--- config.mk ---
export PLATFORM = ihp-sg13g2
export DESIGN_NAME = lsf_hist_seq
export DESIGN_NICKNAME = d
export VERILOG_FILES = /design/src/rtl/lsf_hist_pkg.sv /design/src/rtl/lsf_hist_seq.sv
export SDC_FILE = /design/constraint.sdc
export NUM_CORES = 1
export LEC_CHECK = 0
export BUFFER_PORTS_ARGS = -buffer_cell sg13g2_buf_2
export CORE_MARGIN = 20
export CORE_UTILIZATION = 50
export CTS_BUF_LIST = sg13g2_buf_16
export DETAILED_ROUTE_END_ITERATION = 6
export PLACE_DENSITY_LB_ADDON = 0.1
export SLEW_MARGIN = 10
export SYNTH_ARGS = -nofsm -noshare
export SYNTH_HDL_FRONTEND = slang
export SYNTH_SLANG_ARGS = --single-unit
--- constraint.sdc ---
create_clock -name clk -period 1.8 [get_ports clk]
set_clock_uncertainty 0.2 [all_clocks]
set_input_delay 0.18 -clock clk [delete_from_list [all_inputs] [get_ports clk]]
set_output_delay 0.18 -clock clk [all_outputs]
set_load 0.1 [all_outputs]
--- src/rtl/lsf_hist_pkg.sv ---
`default_nettype none
// ============================================================================
//  Module      : lsf_hist_pkg
//  Description : Shared types and constants for the LSF r-bin histogram
//                event sequencer.
//  Revision    : 1.0 - initial release
// ============================================================================
package lsf_hist_pkg;

    localparam int LSF_HIST_CNT_W   = 4;
    localparam int LSF_HIST_LAT     = 3;
    localparam int LSF_HIST_RBIN_W  = 7;
    localparam int LSF_HIST_NHITS_W = 6;

    typedef enum logic [2:0] {
        ST_IDLE   = 3'd0,
        ST_ACCUM  = 3'd1,
        ST_DRAIN  = 3'd2,
        ST_OUTPUT = 3'd3,
        ST_CLEAR  = 3'd4
    } lsf_hist_state_t;

    typedef struct packed {
        logic [LSF_HIST_RBIN_W-1:0]  rbin;
        logic [LSF_HIST_CNT_W-1:0]   count;
        logic [LSF_HIST_NHITS_W-1:0] nhits;
        logic                        found;
        logic                        overflow;
    } lsf_hist_res_t;

endpackage
`default_nettype wire

--- src/rtl/lsf_hist_seq.sv ---
`default_nettype none
// ============================================================================
//  Module      : lsf_hist_seq
//  Description : Per-event sequencer around the LSF r-bin histogram: forwards
//                hits, tracks the running peak, drains, reports, clears.
//  Revision    : 1.0 - initial release
// ============================================================================
module lsf_hist_seq
    import lsf_hist_pkg::*;
#(
    parameter int RBIN_WIDTH   = 8,
    parameter int MAX_HITS     = 32,
    parameter int DRAIN_CYCLES = 5,
    parameter int MIN_COUNT    = 3
) (
    input  logic                            clk,
    input  logic                            rst_n,
    input  logic [RBIN_WIDTH-1:0]           in_r_bin_0,
    input  logic [RBIN_WIDTH-1:0]           in_r_bin_1,
    input  logic                            in_vld,
    input  logic                            in_last,
    output logic                            in_ready,
    input  logic                            flush,
    output logic [RBIN_WIDTH-1:0]           r_bin_0,
    output logic [RBIN_WIDTH-1:0]           r_bin_1,
    output logic                            r_bin_vld,
    output logic                            enable_V,
    output logic                            reset_rbins,
    input  logic [RBIN_WIDTH-2:0]           local_max_rbin,
    input  logic [LSF_HIST_CNT_W-1:0]       local_max_count,
    input  logic                            local_max_vld,
    output logic [RBIN_WIDTH-2:0]           res_rbin,
    output logic [LSF_HIST_CNT_W-1:0]       res_count,
    output logic [$clog2(MAX_HITS+1)-1:0]   res_nhits,
    output logic                            res_found,
    output logic                            res_overflow,
    output logic                            res_vld,
    input  logic                            res_ready
);

    localparam int NHITS_W = $clog2(MAX_HITS+1);
    localparam int DRAIN_W = $clog2(DRAIN_CYCLES+1);

    localparam logic [NHITS_W-1:0]        c_max_hits   = NHITS_W'(MAX_HITS);
    localparam logic [LSF_HIST_CNT_W-1:0] c_min_count  = LSF_HIST_CNT_W'(MIN_COUNT);
    localparam logic [DRAIN_W-1:0]        c_drain_load = DRAIN_W'(DRAIN_CYCLES);
    localparam logic [DRAIN_W-1:0]        c_drain_one  = DRAIN_W'(1);

    lsf_hist_state_t             r_state;
    lsf_hist_state_t             w_state_nxt;
    logic [DRAIN_W-1:0]          r_drain_cnt;
    logic [NHITS_W-1:0]          r_nhits;
    logic                        r_overflow;
    logic [RBIN_WIDTH-2:0]       r_best_rbin;
    logic [LSF_HIST_CNT_W-1:0]   r_best_count;

    logic w_accept;
    logic w_flush;
    logic w_take;
    logic w_fwd;
    logic w_drop;
    logic w_capture;

    assign w_accept  = in_vld & in_ready;
    assign w_flush   = flush & ((r_state == ST_ACCUM) | (r_state == ST_DRAIN) |
                                (r_state == ST_OUTPUT));
    // A flushed beat is handshaken but neither forwarded nor counted.
    assign w_take    = w_accept & ~w_flush;
    assign w_fwd     = w_take & (r_nhits < c_max_hits);
    assign w_drop    = w_take & ~(r_nhits < c_max_hits);
    assign w_capture = local_max_vld & ((r_state == ST_ACCUM) | (r_state == ST_DRAIN));

    always_ff @(posedge clk or negedge rst_n) begin
        if (!rst_n) begin
            r_state <= ST_IDLE;
        end else begin
            r_state <= w_state_nxt;
        end
    end

    always_comb begin
        w_state_nxt = r_state;
        case (r_state)
            ST_IDLE: begin
                if (w_accept) w_state_nxt = in_last ? ST_DRAIN : ST_ACCUM;
            end
            ST_ACCUM: begin
                if (w_flush)       w_state_nxt = ST_CLEAR;
                else if (w_accept) w_state_nxt = in_last ? ST_DRAIN : ST_ACCUM;
            end
            ST_DRAIN: begin
                if (w_flush)                         w_state_nxt = ST_CLEAR;
                else if (r_drain_cnt == c_drain_one) w_state_nxt = ST_OUTPUT;
            end
            ST_OUTPUT: begin
                if (w_flush || res_ready) w_state_nxt = ST_CLEAR;
            end
            ST_CLEAR:  w_state_nxt = ST_IDLE;
            default:   w_state_nxt = ST_IDLE;
        endcase
    end

    always_comb begin
        in_ready    = 1'b0;
        enable_V    = 1'b0;
        reset_rbins = 1'b0;
        res_vld     = 1'b0;
        case (r_state)
            ST_IDLE, ST_ACCUM: begin
                in_ready = 1'b1;
                enable_V = 1'b1;
            end
            ST_DRAIN:  enable_V    = 1'b1;
            ST_OUTPUT: res_vld     = 1'b1;
            ST_CLEAR:  reset_rbins = 1'b1;
            default: ;
        endcase
    end

    always_ff @(posedge clk or negedge rst_n) begin
        if (!rst_n) begin
            r_bin_0      <= '0;
            r_bin_1      <= '0;
            r_bin_vld    <= 1'b0;
            r_drain_cnt  <= '0;
            r_nhits      <= '0;
            r_overflow   <= 1'b0;
            r_best_rbin  <= '0;
            r_best_count <= '0;
        end else begin
            r_bin_vld <= w_fwd;
            if (w_fwd) begin
                r_bin_0 <= in_r_bin_0;
                r_bin_1 <= in_r_bin_1;
            end

            if (w_take && in_last) begin
                r_drain_cnt <= c_drain_load;
            end else if (r_state == ST_DRAIN && r_drain_cnt != '0) begin
                r_drain_cnt <= r_drain_cnt - c_drain_one;
            end

            if (r_state == ST_CLEAR) begin
                r_nhits      <= '0;
                r_overflow   <= 1'b0;
                r_best_rbin  <= '0;
                r_best_count <= '0;
            end else begin
                if (w_fwd)  r_nhits    <= r_nhits + NHITS_W'(1);
                if (w_drop) r_overflow <= 1'b1;
                // Histogram maxima arrive strictly increasing, so the latest wins.
                if (w_capture) begin
                    r_best_rbin  <= local_max_rbin;
                    r_best_count <= local_max_count;
                end
            end
        end
    end

    assign res_rbin     = r_best_rbin;
    assign res_count    = r_best_count;
    assign res_nhits    = r_nhits;
    assign res_found    = (r_best_count >= c_min_count);
    assign res_overflow = r_overflow;

endmodule
`default_nettype wire

--- ihp-sg13g2_excerpts/config.mk ---
# From ihp-sg13g2/config.mk (excerpt)
# A value set with ?= is a default, which the design's own settings replace.
export DONT_USE_CELLS += \
sg13g2_lgcp_1 \
sg13g2_sighold \
sg13g2_slgcp_1 \
sg13g2_dfrbp_2
export IO_PLACER_V ?= Metal2
export IO_PLACER_H ?= Metal3
export CORE_MARGIN ?= 17.5
export PLACE_DENSITY ?= 0.65
export MIN_ROUTING_LAYER    ?= Metal2
export MAX_ROUTING_LAYER    ?= Metal5
--- ihp-sg13g2_excerpts/tech.lef ---
# From ihp-sg13g2/lef/sg13g2_tech.lef (excerpt)
LAYER Metal2
  TYPE ROUTING ;
  DIRECTION VERTICAL ;
  PITCH 0.48 ;
  WIDTH 0.20 ;
END Metal2
LAYER Metal3
  TYPE ROUTING ;
  DIRECTION HORIZONTAL ;
  PITCH 0.42 ;
  WIDTH 0.20 ;
END Metal3
LAYER Metal4
  TYPE ROUTING ;
  DIRECTION VERTICAL ;
  PITCH 0.48 ;
  WIDTH 0.20 ;
END Metal4
LAYER Metal5
  TYPE ROUTING ;
  DIRECTION HORIZONTAL ;
  PITCH 0.42 ;
  WIDTH 0.20 ;
END Metal5
# From ihp-sg13g2/lef/sg13g2_stdcell.lef (excerpt)
SITE CoreSite
  CLASS CORE ;
  SIZE 0.48 BY 3.78 ;
END CoreSite
--- ihp-sg13g2_excerpts/setRC.tcl ---
# From ihp-sg13g2/setRC.tcl (excerpt)
# kohm/um and pF/um, for estimates until the routed wires are extracted.
set_layer_rc -layer Metal2 -resistance 2.53519E-03 -capacitance 1.69121E-04
set_layer_rc -layer Metal3 -resistance 1.54329E-03 -capacitance 1.82832E-04
set_layer_rc -layer Metal4 -resistance 6.31424E-04 -capacitance 1.66454E-04
set_layer_rc -layer Metal5 -resistance 6.84051E-04 -capacitance 8.57431E-05
set_wire_rc -signal -resistance 2.07259E-03 -capacitance 1.73072E-04
set_wire_rc -clock -resistance 2.48603E-03 -capacitance 1.44812E-04
--- ihp-sg13g2_excerpts/cells.lib ---
/* Parts of the Liberty data used for synthesis and timing (excerpt, values as in the source).
   Cells: for some kinds of gate, the type with the most instances after synthesis of the first run.
   It also covers part of the worst setup path after layout of the first run. Delay tables are given
   for some arcs of that path, cut to the rows and columns near its slews and loads. Further tables
   are examples, with their first few index points only. Everything else is left out. */
/* ihp-sg13g2/lib/sg13g2_stdcell_typ_1p20V_25C.lib */
library (sg13g2_stdcell_typ_1p20V_25C) {
  delay_model : table_lookup;
  capacitive_load_unit (1,pf);
  leakage_power_unit : "1pW";
  time_unit : "1ns";
  voltage_unit : "1V";
  nom_temperature : 25;
  nom_voltage : 1.2;
  operating_conditions (sg13g2_stdcell_typ_1p20V_25C) {
    process : 1;
    temperature : 25;
    voltage : 1.2;
  }
  lu_table_template (TIMING_DELAY_7x7ds1) {
    variable_1 : input_net_transition;
    variable_2 : total_output_net_capacitance;
  }
  power_lut_template (passive_POWER_7x1ds1) {
    variable_1 : input_transition_time;
  }
  cell (sg13g2_buf_2) {
    area : 9.072;
    pin (X) {
      direction : "output";
      function : "A";
      max_capacitance : 0.6;
      timing () {
        related_pin : "A";
        timing_sense : positive_unate;
        timing_type : combinational;
        cell_rise (TIMING_DELAY_7x7ds1) {
          index_1 ("0.0186, 0.0966, 0.174, 0.3294");
          index_2 ("0.0468, 0.078, 0.1296");
          values ( \
            "0.126202, 0.169967, 0.241918", \
            "0.164723, 0.20844, 0.280341", \
            "0.190429, 0.234213, 0.306203", \
            "0.229717, 0.272788, 0.344359" \
          );
        }
      }
    }
    pin (A) {
      direction : "input";
      capacitance : 0.00261926;
    }
  }
  cell (sg13g2_dfrbpq_1) {
    area : 48.9888;
    cell_leakage_power : 510.516;
    pin (Q) {
      direction : "output";
      function : "IQ";
      max_capacitance : 0.3;
      timing () {
        related_pin : "CLK";
        timing_sense : non_unate;
        timing_type : rising_edge;
        cell_fall (TIMING_DELAY_7x7ds1) {
          index_1 ("0.0186, 0.0966");
          index_2 ("0.0234, 0.039");
          values ( \
            "0.209118, 0.243731", \
            "0.246853, 0.281603" \
          );
        }
      }
    }
    pin (CLK) {
      direction : "input";
      capacitance : 0.00276968;
      internal_power () {
        rise_power (passive_POWER_7x1ds1) {
          index_1 ("0.0186, 0.0966, 0.174");
          values ( \
            "0.0110468, 0.0106605, 0.0106869" \
          );
        }
      }
    }
    pin (D) {
      direction : "input";
      capacitance : 0.00141962;
    }
    pin (RESET_B) {
      direction : "input";
      capacitance : 0.00508666;
    }
    ff (IQ,IQN) {
      clear : "RESET_B'";
      clocked_on : "CLK";
      next_state : "D";
    }
  }
  cell (sg13g2_inv_1) {
    area : 5.4432;
    cell_leakage_power : 63.0032;
    pin (Y) {
      direction : "output";
      function : "!(A)";
      max_capacitance : 0.3;
      timing () {
        related_pin : "A";
        timing_sense : negative_unate;
        timing_type : combinational;
        cell_rise (TIMING_DELAY_7x7ds1) {
          index_1 ("0.174, 0.3294");
          index_2 ("0.001, 0.0234, 0.039");
          values ( \
            "0.0494593, 0.16103, 0.211237", \
            "0.06145, 0.213087, 0.276414" \
          );
        }
      }
    }
    pin (A) {
      direction : "input";
      capacitance : 0.00286745;
    }
  }
  cell (sg13g2_mux2_1) {
    area : 18.144;
    cell_leakage_power : 246.339;
    pin (X) {
      direction : "output";
      function : "(!S*A0)+(S*A1)";
      max_capacitance : 0.3;
    }
    pin (A0) {
      direction : "input";
      capacitance : 0.00278055;
    }
    pin (A1) {
      direction : "input";
      capacitance : 0.00288461;
    }
    pin (S) {
      direction : "input";
      capacitance : 0.00505031;
    }
  }
  cell (sg13g2_nand2b_1) {
    area : 9.072;
    pin (Y) {
      direction : "output";
      function : "!(!A_N*B)";
      max_capacitance : 0.3;
      timing () {
        related_pin : "A_N";
        timing_sense : positive_unate;
        timing_type : combinational;
        cell_fall (TIMING_DELAY_7x7ds1) {
          index_1 ("0.0186, 0.0966");
          index_2 ("0.001, 0.0234, 0.039");
          values ( \
            "0.0626503, 0.158686, 0.222765", \
            "0.0948581, 0.191487, 0.25572" \
          );
        }
      }
    }
    pin (A_N) {
      direction : "input";
      capacitance : 0.00224218;
    }
    pin (B) {
      direction : "input";
      capacitance : 0.00302537;
    }
  }
}
* Cells and area after synthesis of the first run, for the excerpt's cell types
** Instances and area
- dfrbpq_1 :: number 41, total area 2008.5 µm²
- mux2_1 :: number 24, total area 435.5 µm²
- inv_1 :: number 15, total area 81.6 µm²
- nand2b_1 :: number 6, total area 54.4 µm²
- buf_2 :: number 2, total area 18.1 µm²
- other types (22) :: number 69, total area 689.4 µm²
- all cells :: number 157, total area 3287.7 µm²

* Worst setup path after layout of the first run, arc by arc
With extracted wires. A load is pins plus wire; the timer also models wire resistance, so a delay can differ from the table's value at that load.
** Launch
- Path kind :: register -> output
- Launch clock arrival :: 0.1574 ns
** Arc by arc
- dfrbpq_1 :: arc CLK->Q, edges rise->fall, wire delay to the input 0.0000 ns, input slew 0.0221 ns, output load 0.0272 pF, arc delay 0.2190 ns
- nand2b_1 :: arc A_N->Y, edges fall->fall, wire delay to the input 0.0002 ns, input slew 0.0890 ns, output load 0.0086 pF, arc delay 0.1246 ns
- nand2b_1 :: arc A_N->Y, edges fall->fall, wire delay to the input 0.0001 ns, input slew 0.0685 ns, output load 0.0373 pF, arc delay 0.2365 ns
- inv_1 :: arc A->Y, edges fall->rise, wire delay to the input 0.0002 ns, input slew 0.2201 ns, output load 0.0227 pF, arc delay 0.1724 ns
- buf_2 :: arc A->X, edges rise->rise, wire delay to the input 0.0002 ns, input slew 0.1429 ns, output load 0.1022 pF, arc delay 0.2567 ns
** End of the path
- Arrival :: 1.1687 ns
- Data required time :: 1.4200 ns
- Setup slack :: 0.2513 ns

==> results of run 1 <==
path summary, 6_finish.rpt:
check | start | end | slack [ns] | depth (start not counted)
worst max register to register | r_state[1] | r_bin_1[0] | 0.36 | 4
worst max-delay path | r_state[1] | reset_rbins | 0.25 | 4
worst min register to register | res_rbin[1] | res_rbin[1] | 0.09 | 2
max in group asynchronous | rst_n | r_state[1] | 0.84 | 3
worst min-delay path | in_r_bin_0[1] | r_bin_0[1] | 0.01 | 2
min in group asynchronous | rst_n | res_rbin[0] | 0.06 | 1
metal layers:
layer   part of all wire  vias to the layer above  GRT usage
Metal3              0.42                       15    0.09721
Metal1                 -                      764          -
Metal4            0.0095                        0          0
Metal2              0.57                      597     0.1793
Metal5                 0                        -          0
area by class of cell:
type	instances	area (um2)	share of cell area
Clock buffer	9	408.2	0.09084
Sequential cell	41	2009	0.4469
Multi-Input combinational cell	95	1110	0.2471
Clock inverter	7	38.10	0.008478
Inverter	15	81.65	0.01817
Timing Repair Buffer	92	847.3	0.1885
flip-flops by register name (all words and copies together), names as in the netlist:
name          count
r_bin_0           8
r_bin_1           8
res_rbin          7
res_nhits         6
res_count         4
r_drain_cnt       3
r_state           3
r_bin_vld         1
res_overflow      1
Yosys cell counts:
cell type,n
mux2_1,24
nor4_2,1
buf_4,1
o21ai_1,13
and2_1,6
a21o_1,2
nor2_1,8
or4_1,2
or2_2,1
buf_8,2
dfrbpq_1,41
a22oi_1,1
nor4_1,1
nand2_1,7
inv_1,15
xor2_1,1
nand3_1,11
a21oi_1,4
nor2b_1,1
and2_2,1
buf_1,1
nand2b_1,6
buf_2,2
nor3_1,1
xnor2_1,2
nand3b_1,1
or2_1,1
cells in the final DEF, fill, tap and decap left out, drive strengths merged, types with 4 or more instances in the layout:
cell         synthesis  layout
nand2                7       7
a21oi                4       4
nand2b               6       6
and2                 7       7
o21ai               13      13
nand3               11      11
nor2                 8       8
buf                  6      96
mux2                24      24
inv                 15      22
dlygate4sd3          0       5
dfrbpq              41      41
worst max-delay path, stage by stage, from the launching register on:
cell      delay [ns]
dfrbpq_1        0.22
nand2b_1        0.12
nand2b_1        0.24
inv_1           0.17
buf_2           0.26
stage by stage:
stage / setup slack (ns) / util / hold slack [ns] / instances
2_1_floorplan: 0.3513 / - / 0.06913 / 157
3_3_place_gp: 0.4266 / 0.6506 / 0.07645 / 238
3_5_place_dp: 0.3622 / 0.6506 / 0.08744 / 238
4_1_cts: 0.2316 / 0.7372 / 0.00003547 / 259
5_1_grt: 0.1458 / 0.7372 / 0.001084 / 259
6_report: 0.2513 / 0.7372 / 0.01273 / 259
kinds of logic (layout without fill, tap and decap cells):
logic type	count (synthesis)	in the layout	share of synthesized area
and+or+nand+nor	48	48	0.1341
buffers and inverters	21	123	0.05133
xor gates and xnor gates	3	3	0.01325
DFF	41	41	0.6109
AOI/OAI and AO/OA	20	20	0.05794
muxes	24	24	0.1325
power by group:
group          internal [uW]  switching, uW  total, uW
clock network            737            294       1030
logic                    571           1700       2270
registers               1770            161       1930
==> metrics, run 1 <==
post-route ant nets=0; Max IR drop VDD=11.45 mV; cts repair resizes=0; cell accounting for the most synthesized area=dfrbpq_1; share of the synthesized area in the top cell type=0.6109; Leak=around 0.14 uW; number of global-route vias before repair=~1500; cts hold-fix bufs=5; post-route cell area=4494 um2; CTS sink count=41; global placement routability congestion=about 0.55; final setup violation count=0; Period minus WS final=around 1.5 ns; TritonRoute pass-1 iters=4; Metal2 wire length=3970 um; Max Cap Viol=0; first-pass GRT wire length=10300 um; largest fanout on the critical path=8; ranking of synthesized cells by area=dfrbpq_1 (61%), mux2_1 (13%), o21ai_1 (3.6%); io pins=74; die extent in y=between 100 and 150 um; CTS HTree Levels=3; worst skew pair latency=0.16 ns; register area share after synthesis=0.6109; crit path DAT=1.17 ns; initial core utilization=0.5393; WL final=roughly 7000 um; dpl hpwl=between 5000 and 6000 um; Slew Viols, Final=0; Peak Freq=645.7 MHz; routed vias=~1400; overall power=5232 uW; clock-pin slew on the worst setup and hold paths=about 0.020 ns; min-delay worst type=in2reg; Die ar.=between 10000 and 15000 um2; maximum root-to-sink buffer count=2; cell count after synthesis=between 150 and 200; setup bufs post-CTS=0; GR Util All Layers=0.06656; wire per inst=between 20 and 30 um; TAP cells=0; drt first-iter violations=72; post-synthesis cell type count=27; # diodes=0; syn_nets=around 190; CTS root buf=buf_16; RSZ-0062 raised after global routing=false; vias per cell=approximately 5.3; max_slew headroom=0.9045; fraction of layout cells with a size suffix above 1=0.3320; synthesized area per cell=approximately 21 um2; status=finished, final reports clean; Area Growth Syn to Fin=36.70%; CP Data Required Time=between 1 and 1.5 ns; fin nets=about 290; row count=20; post-route clock period utilization=0.8604; largest net degree at the start of global routing=9; total gr overflow=0; area post-placement=3966 um2; Ys Warns=1; IO Port Bufs=73; DR WL Metal4=roughly 66 um; CTS tree=done; clock buffer count from CTS=9; pwr/cell area=approximately 1200 nW/um2; DRC=0; crit path launch type=register; Final Hold Viols=0; Slew @ Worst Pin=between 0.2 and 0.25 ns; synthesized flop and latch total=between 40 and 50; # fillers=283; Metal3 routed WL=between 2000 and 3000 um; initial antenna violation count=0; Netlist Area Pre-Place=3288 um2; pins over their fanout limit=0; setup tns final=0 ns; endpoint type of the worst setup path=primary output; core footprint=roughly 6100 um2; Crit Path Category=reg2out; Die Wd=between 100 and 150 um
(Power assumes the default switching activity.)
==> inputs of run 2 (changes only) <==
- BUFFER_PORTS_ARGS: -buffer_cell sg13g2_buf_2 -> -buffer_cell sg13g2_buf_4
==> metrics, run 2 (synthesis gave the netlist of run 1 again) <==
largest fanout on the critical path=8 (unchanged); critical path cell sequence=buf_1 > inv_1 > nand2b_1 > inv_1 > buf_4; Reg2Reg Setup Slack=0.36 ns (about the same); cell mode on critical path=inv_1; Net Sw Frac=0.3992 (-0.01193); Top delay family on crit path=buffers and inverters; setup tns final=0 ns (unchanged); dpl cells=236 (-0.84%); CTS tree=done; status=finished, final reports clean; initial antenna violation count=0 (unchanged); fin nets=286 (-0.69%); area post-placement=4349 um2 (+9.7%); # diodes=0 (unchanged); routed vias=1512 (+9.9%); RR Startpoint=r_state[1]; Reg power frac=0.357 (-0.013); IO Port Bufs=73 (unchanged); min-delay worst type=in2reg; clock-pin slew on the worst setup and hold paths=0.02 ns (about the same); Hold EP=r_bin_0[0]; fraction of layout cells with a size suffix above 1=0.3346 (+0.002584); Die Wd=121.1 um (unchanged); cts repair resizes=0 (unchanged); endpoint type of the worst setup path=primary output; Slew @ Worst Pin=0.4077 ns (+0.1681 ns); vias per cell=5.883 (+11%); Leak=0.1272 uW (-6.1%); crit path DAT=1.16 ns (about the same); maximum root-to-sink buffer count=2 (unchanged); GR Util All Layers=0.07304 (+0.006478); Pint=3267 uW (+6.0%); Logic pwr share=0.454 (+0.021); max incr delay on CP=0.21 ns (-0.05 ns); worst hold path depth=2 (unchanged); Crit Path Category=reg2out; total gr overflow=0 (unchanged); CTS root buf=buf_16; post-route ant nets=0 (unchanged); clock buffer count from CTS=9 (unchanged); crit path launch type=register; overall power=5438 uW (+3.9%); dpl hpwl=5795 um (+3.1%); Hold Crit Start=in_r_bin_0[0]; CTS HTree Levels=3 (unchanged); wire per inst=28.32 um (+5.3%); pwr/cell area=1115 nW/um2 (-4.2%); DRC=0 (unchanged); final setup violation count=0 (unchanged); pins over their fanout limit=0 (unchanged); post-route clock period utilization=0.8549 (-0.005467); initial core utilization=0.5393 (unchanged); drt first-iter violations=100 (+39%); Net Sw Power=2171 uW (+0.92%); R2R cell count=5 (+1); TritonRoute pass-1 iters=4 (unchanged); first-pass GRT wire length=11330 um (+9.9%); number of global-route vias before repair=1552 (+2.8%); row count=20 (unchanged); post-route insts no fill=257 (-0.77%); Clk pwr share=0.189 (-0.008); Hold Slack=0.01241 ns (-0.0003231 ns); Peak Freq=649.8 MHz (+0.64%); TAP cells=0 (unchanged); Period minus WS final=1.539 ns (-0.009840 ns); Die ar.=14660 um2 (unchanged); post-route cell area=4877 um2 (+8.5%); global placement routability congestion=0.5409 (-1.1%); commonest non-fill, non-tap cell in the layout=buf_4; WL final=7277 um (+4.5%); RSZ-0062 raised after global routing=false; max_slew headroom=0.8374 (-0.06705); io pins=74 (unchanged); Slew Viols, Final=0 (unchanged); commonest non-fill, non-tap cells in the layout=buf_4 (73), dfrbpq_1 (41), mux2_1 (24), inv_1 (22), o21ai_1 (13); Max IR drop VDD=6.309 mV (-45%); Final Hold Viols=0 (unchanged); die extent in y=121.1 um (unchanged); Max Cap Viol=0 (unchanged); worst skew pair latency=0.16 ns (about the same); buffer and inverter count on the worst path=4 (+2); CTS sink count=41 (unchanged); largest net degree at the start of global routing=9 (unchanged); CP Data Required Time=1.42 ns (about the same); reg2reg end=res_count[1]; Worst path slowest cell=nand2b_1; Area Growth Syn to Fin=48.34%; core footprint=6096 um2 (unchanged)
-- run 2: what timing repair did --
item                      CTS  global route
hold endpoints to repair    5             0
hold buffers                5             0
setup buffers               0             0
-- run 2: layout make-up --
cell class / count / area [um2]
sequential: 41 / 2009
timing repair buffer: 90 / 1230
clock buffer: 9 / 408.2
fill: 221 / 1219
clock inverter: 7 / 38.10
multi-input combinational: 95 / 1110
inverter: 15 / 81.65
-- run 2: metrics by stage --
step | util | worst slack [ns]
3_3_place_gp | 0.7134 | 0.4272
2_1_floorplan | - | 0.3513
5_1_grt | 0.8000 | 0.1211
6_report | 0.8000 | 0.2611
4_1_cts | 0.8000 | 0.2410
3_5_place_dp | 0.7134 | 0.3592
-- run 2: worst reg2reg max path, stage by stage, from the launching register on --
cell	delay [ns]
dfrbpq_1	0.23
xor2_1	0.15
nand3b_1	0.37
buf_1	0.23
nand3_1	0.08
o21ai_1	0.06
-- run 2: worst max path at each step --
stage                  from            to  slack (ns)  cells past startpoint
2_1_floorplan  res_nhits[0]  res_nhits[4]        0.35                      4
3_3_place_gp     r_state[1]    r_bin_1[0]        0.43                      4
3_5_place_dp     r_state[1]    r_bin_0[2]        0.36                      4
4_1_cts          r_state[0]   reset_rbins        0.24                      5
5_1_grt          r_state[0]   reset_rbins        0.12                      5
6_report         r_state[0]   reset_rbins        0.26                      5
-- run 2: power by group through the flow --
stage / registers (uW) / logic, uW / clock network, uW
after floorplan: 3030 / 747 / 0
after global routing: 1970 / 2570 / 1090
after global placement: 1940 / 2430 / 0
after detailed placement: 1950 / 2470 / 0
final: 1940 / 2470 / 1030
after CTS: 1950 / 2490 / 1050
-- run 2: routing by layer --
metal	track usage	wire, um	vias up
Metal1	-	-	760
Metal3	0.1039	3099	56
Metal4	0.002303	304	2
Metal2	0.1981	3870	694
Metal5	0	2	-
==> inputs of run 3 (changes only) <==
==> constraint.sdc (replaced) <==
create_clock -name clk -period 1.8 [get_ports clk]
set_clock_uncertainty 0.2 [all_clocks]
set_input_delay 0 -clock clk [delete_from_list [all_inputs] [get_ports clk]]
set_output_delay 0 -clock clk [all_outputs]
set_load 0.1 [all_outputs]
==> metrics, run 3 (synthesis gave the netlist of run 1 again) <==
Area Growth Syn to Fin=62.64%; post-route insts no fill=287 (+12%); R2R cell count=4 (-1); fraction of layout cells with a size suffix above 1=0.2962 (-0.03846); crit path DAT=1.27 ns (+0.11 ns); fin nets=316 (+10%); Layout Utilization=0.8771 (+0.07708); commonest non-fill, non-tap cell in the layout=buf_4; endpoint type of the worst setup path=register; initial core utilization=0.5393 (unchanged); overall power=5529 uW (+1.7%); Period minus WS final=1.436 ns (-0.1028 ns); Setup WS pre-CTS=0.3766 ns (+0.01737 ns); first-pass GRT wire length=12640 um (+12%); vias per cell=5.645 (-4.1%); die extent in y=121.1 um (unchanged); Max Cap Viol=0 (unchanged); Max IR drop VDD=6.979 mV (+11%); wire per inst=28.74 um (+1.5%); Net Sw Frac=0.4020 (+0.002735); maximum root-to-sink buffer count=2 (unchanged); drt first-iter violations=90 (-10%); IO Port Bufs=73 (unchanged); global placement routability congestion=0.5438 (+0.54%); dpl hpwl=5834 um (+0.67%); min-delay worst type=reg2reg; status=finished, final reports clean; Hold EP=res_overflow; Net Sw Power=2222 uW (+2.4%); RR Startpoint=r_state[1]; RSZ-0062 raised after global routing=false; CP Data Required Time=1.64 ns (+0.22 ns); max_slew headroom=0.8936 (+0.05620); Peak Freq=696.4 MHz (+7.2%); Die ar.=14660 um2 (unchanged); setup tns final=0 ns (unchanged); Final Hold Viols=0 (unchanged); crit path launch type=register; pwr/cell area=1034 nW/um2 (-7.3%); largest fanout on the critical path=8 (unchanged); setup bufs post-CTS=0 (unchanged); CTS tree=done; largest net degree at the start of global routing=9 (unchanged); worst skew pair latency=0.16 ns (about the same); commonest non-fill, non-tap cells in the layout=buf_4 (73), dfrbpq_1 (41), dlygate4sd3_1 (33), mux2_1 (24), inv_1 (22); dpl cells=238 (+0.85%); Setup WS post-layout=0.3640 ns (+0.1028 ns); clock-pin slew on the worst setup and hold paths=0.02 ns (about the same); reg2reg end=r_bin_0[1]; final setup violation count=0 (unchanged); Hold Crit Start=res_overflow; Crit Path Category=reg2reg; worst hold path depth=2 (unchanged); # diodes=0 (unchanged); row count=20 (unchanged); total gr overflow=0 (unchanged); WL final=8248 um (+13%); Slew Viols, Final=0 (unchanged); core footprint=6096 um2 (unchanged); Reg power frac=0.353 (-0.004); CTS sink count=41 (unchanged); CTS root buf=buf_16; routed vias=1620 (+7.1%); number of global-route vias before repair=1697 (+9.3%); Clk pwr share=0.187 (-0.002); CTS HTree Levels=3 (unchanged); pins over their fanout limit=0 (unchanged); Die Wd=121.1 um (unchanged); Leak=0.1132 uW (-11%); Pint=3306 uW (+1.2%); Reg2Reg Setup Slack=0.36 ns (about the same); clock buffer count from CTS=9 (unchanged); Slew @ Worst Pin=0.2667 ns (-0.1409 ns); post-route clock period utilization=0.7978 (-0.05714); initial antenna violation count=0 (unchanged); post-route ant nets=0 (unchanged); Logic pwr share=0.460 (+0.006); TAP cells=0 (unchanged); GR Util All Layers=0.08116 (+0.008116); io pins=74 (unchanged); DRC=0 (unchanged); TritonRoute pass-1 iters=4 (unchanged)
run 3: changes by cell type in the layout (fill, tap and decap cells not counted), sizes merged:
| cell | delta |
|---|---|
| buf | +2 |
| dlygate4sd3 | +28 |
run 3: per-stage QoR:
stage	cell area, um2	hold slack, ns
final	5347	0.09386
after global routing	5347	0.1139
after CTS	5347	0.09831
after detailed placement	4362	-0.02147
after global placement	4362	-0.02474
after floorplan	3288	-0.1030
run 3: final cells by class:
type	count	area (um2)
inverters	15	81.65
fillers	170	749.3
clock buffers	9	408.2
multi-input cells	95	1110
clock inverters	7	38.10
repair buffers	120	1700
flip-flops and latches	41	2009
run 3: power groups by stage:
stage	Sequential [uW]	Clock [uW]	Combinational (uW)
floorplan	3030	0	747
global placement	1930	0	2430
detailed placement	1950	0	2470
CTS	1950	1040	2530
global route	1990	1080	2640
finish	1950	1030	2540
run 3: worst max path at each step:
stage	startpoint	endpoint	slack [ns]
floorplan	res_nhits[0]	res_nhits[4]	0.35
global placement	r_state[1]	r_bin_0[3]	0.45
detailed placement	r_state[1]	r_bin_0[1]	0.38
CTS	r_state[0]	reset_rbins	0.34
global route	r_state[0]	reset_rbins	0.24
finish	r_state[1]	r_bin_0[1]	0.36
run 3: repair_timing:
action                    in CTS  in global routing
resized for setup              0                  0
hold endpoints to repair      40                  0
hold buffers                  33                  0
run 3: layer usage:
layer / wire [um] / track usage / vias up
Metal1: - / - / 822
Metal2: 4663 / 0.2280 / 743
Metal3: 3230 / 0.1052 / 55
Metal4: 354 / 0.008226 / 0
Metal5: 0 / 0 / -
run 3: critical path, cell delays in order (launching register included):
cell      delay (ns)
dfrbpq_1        0.22
or2_2           0.18
or4_1           0.31
buf_1           0.22
mux2_1          0.19
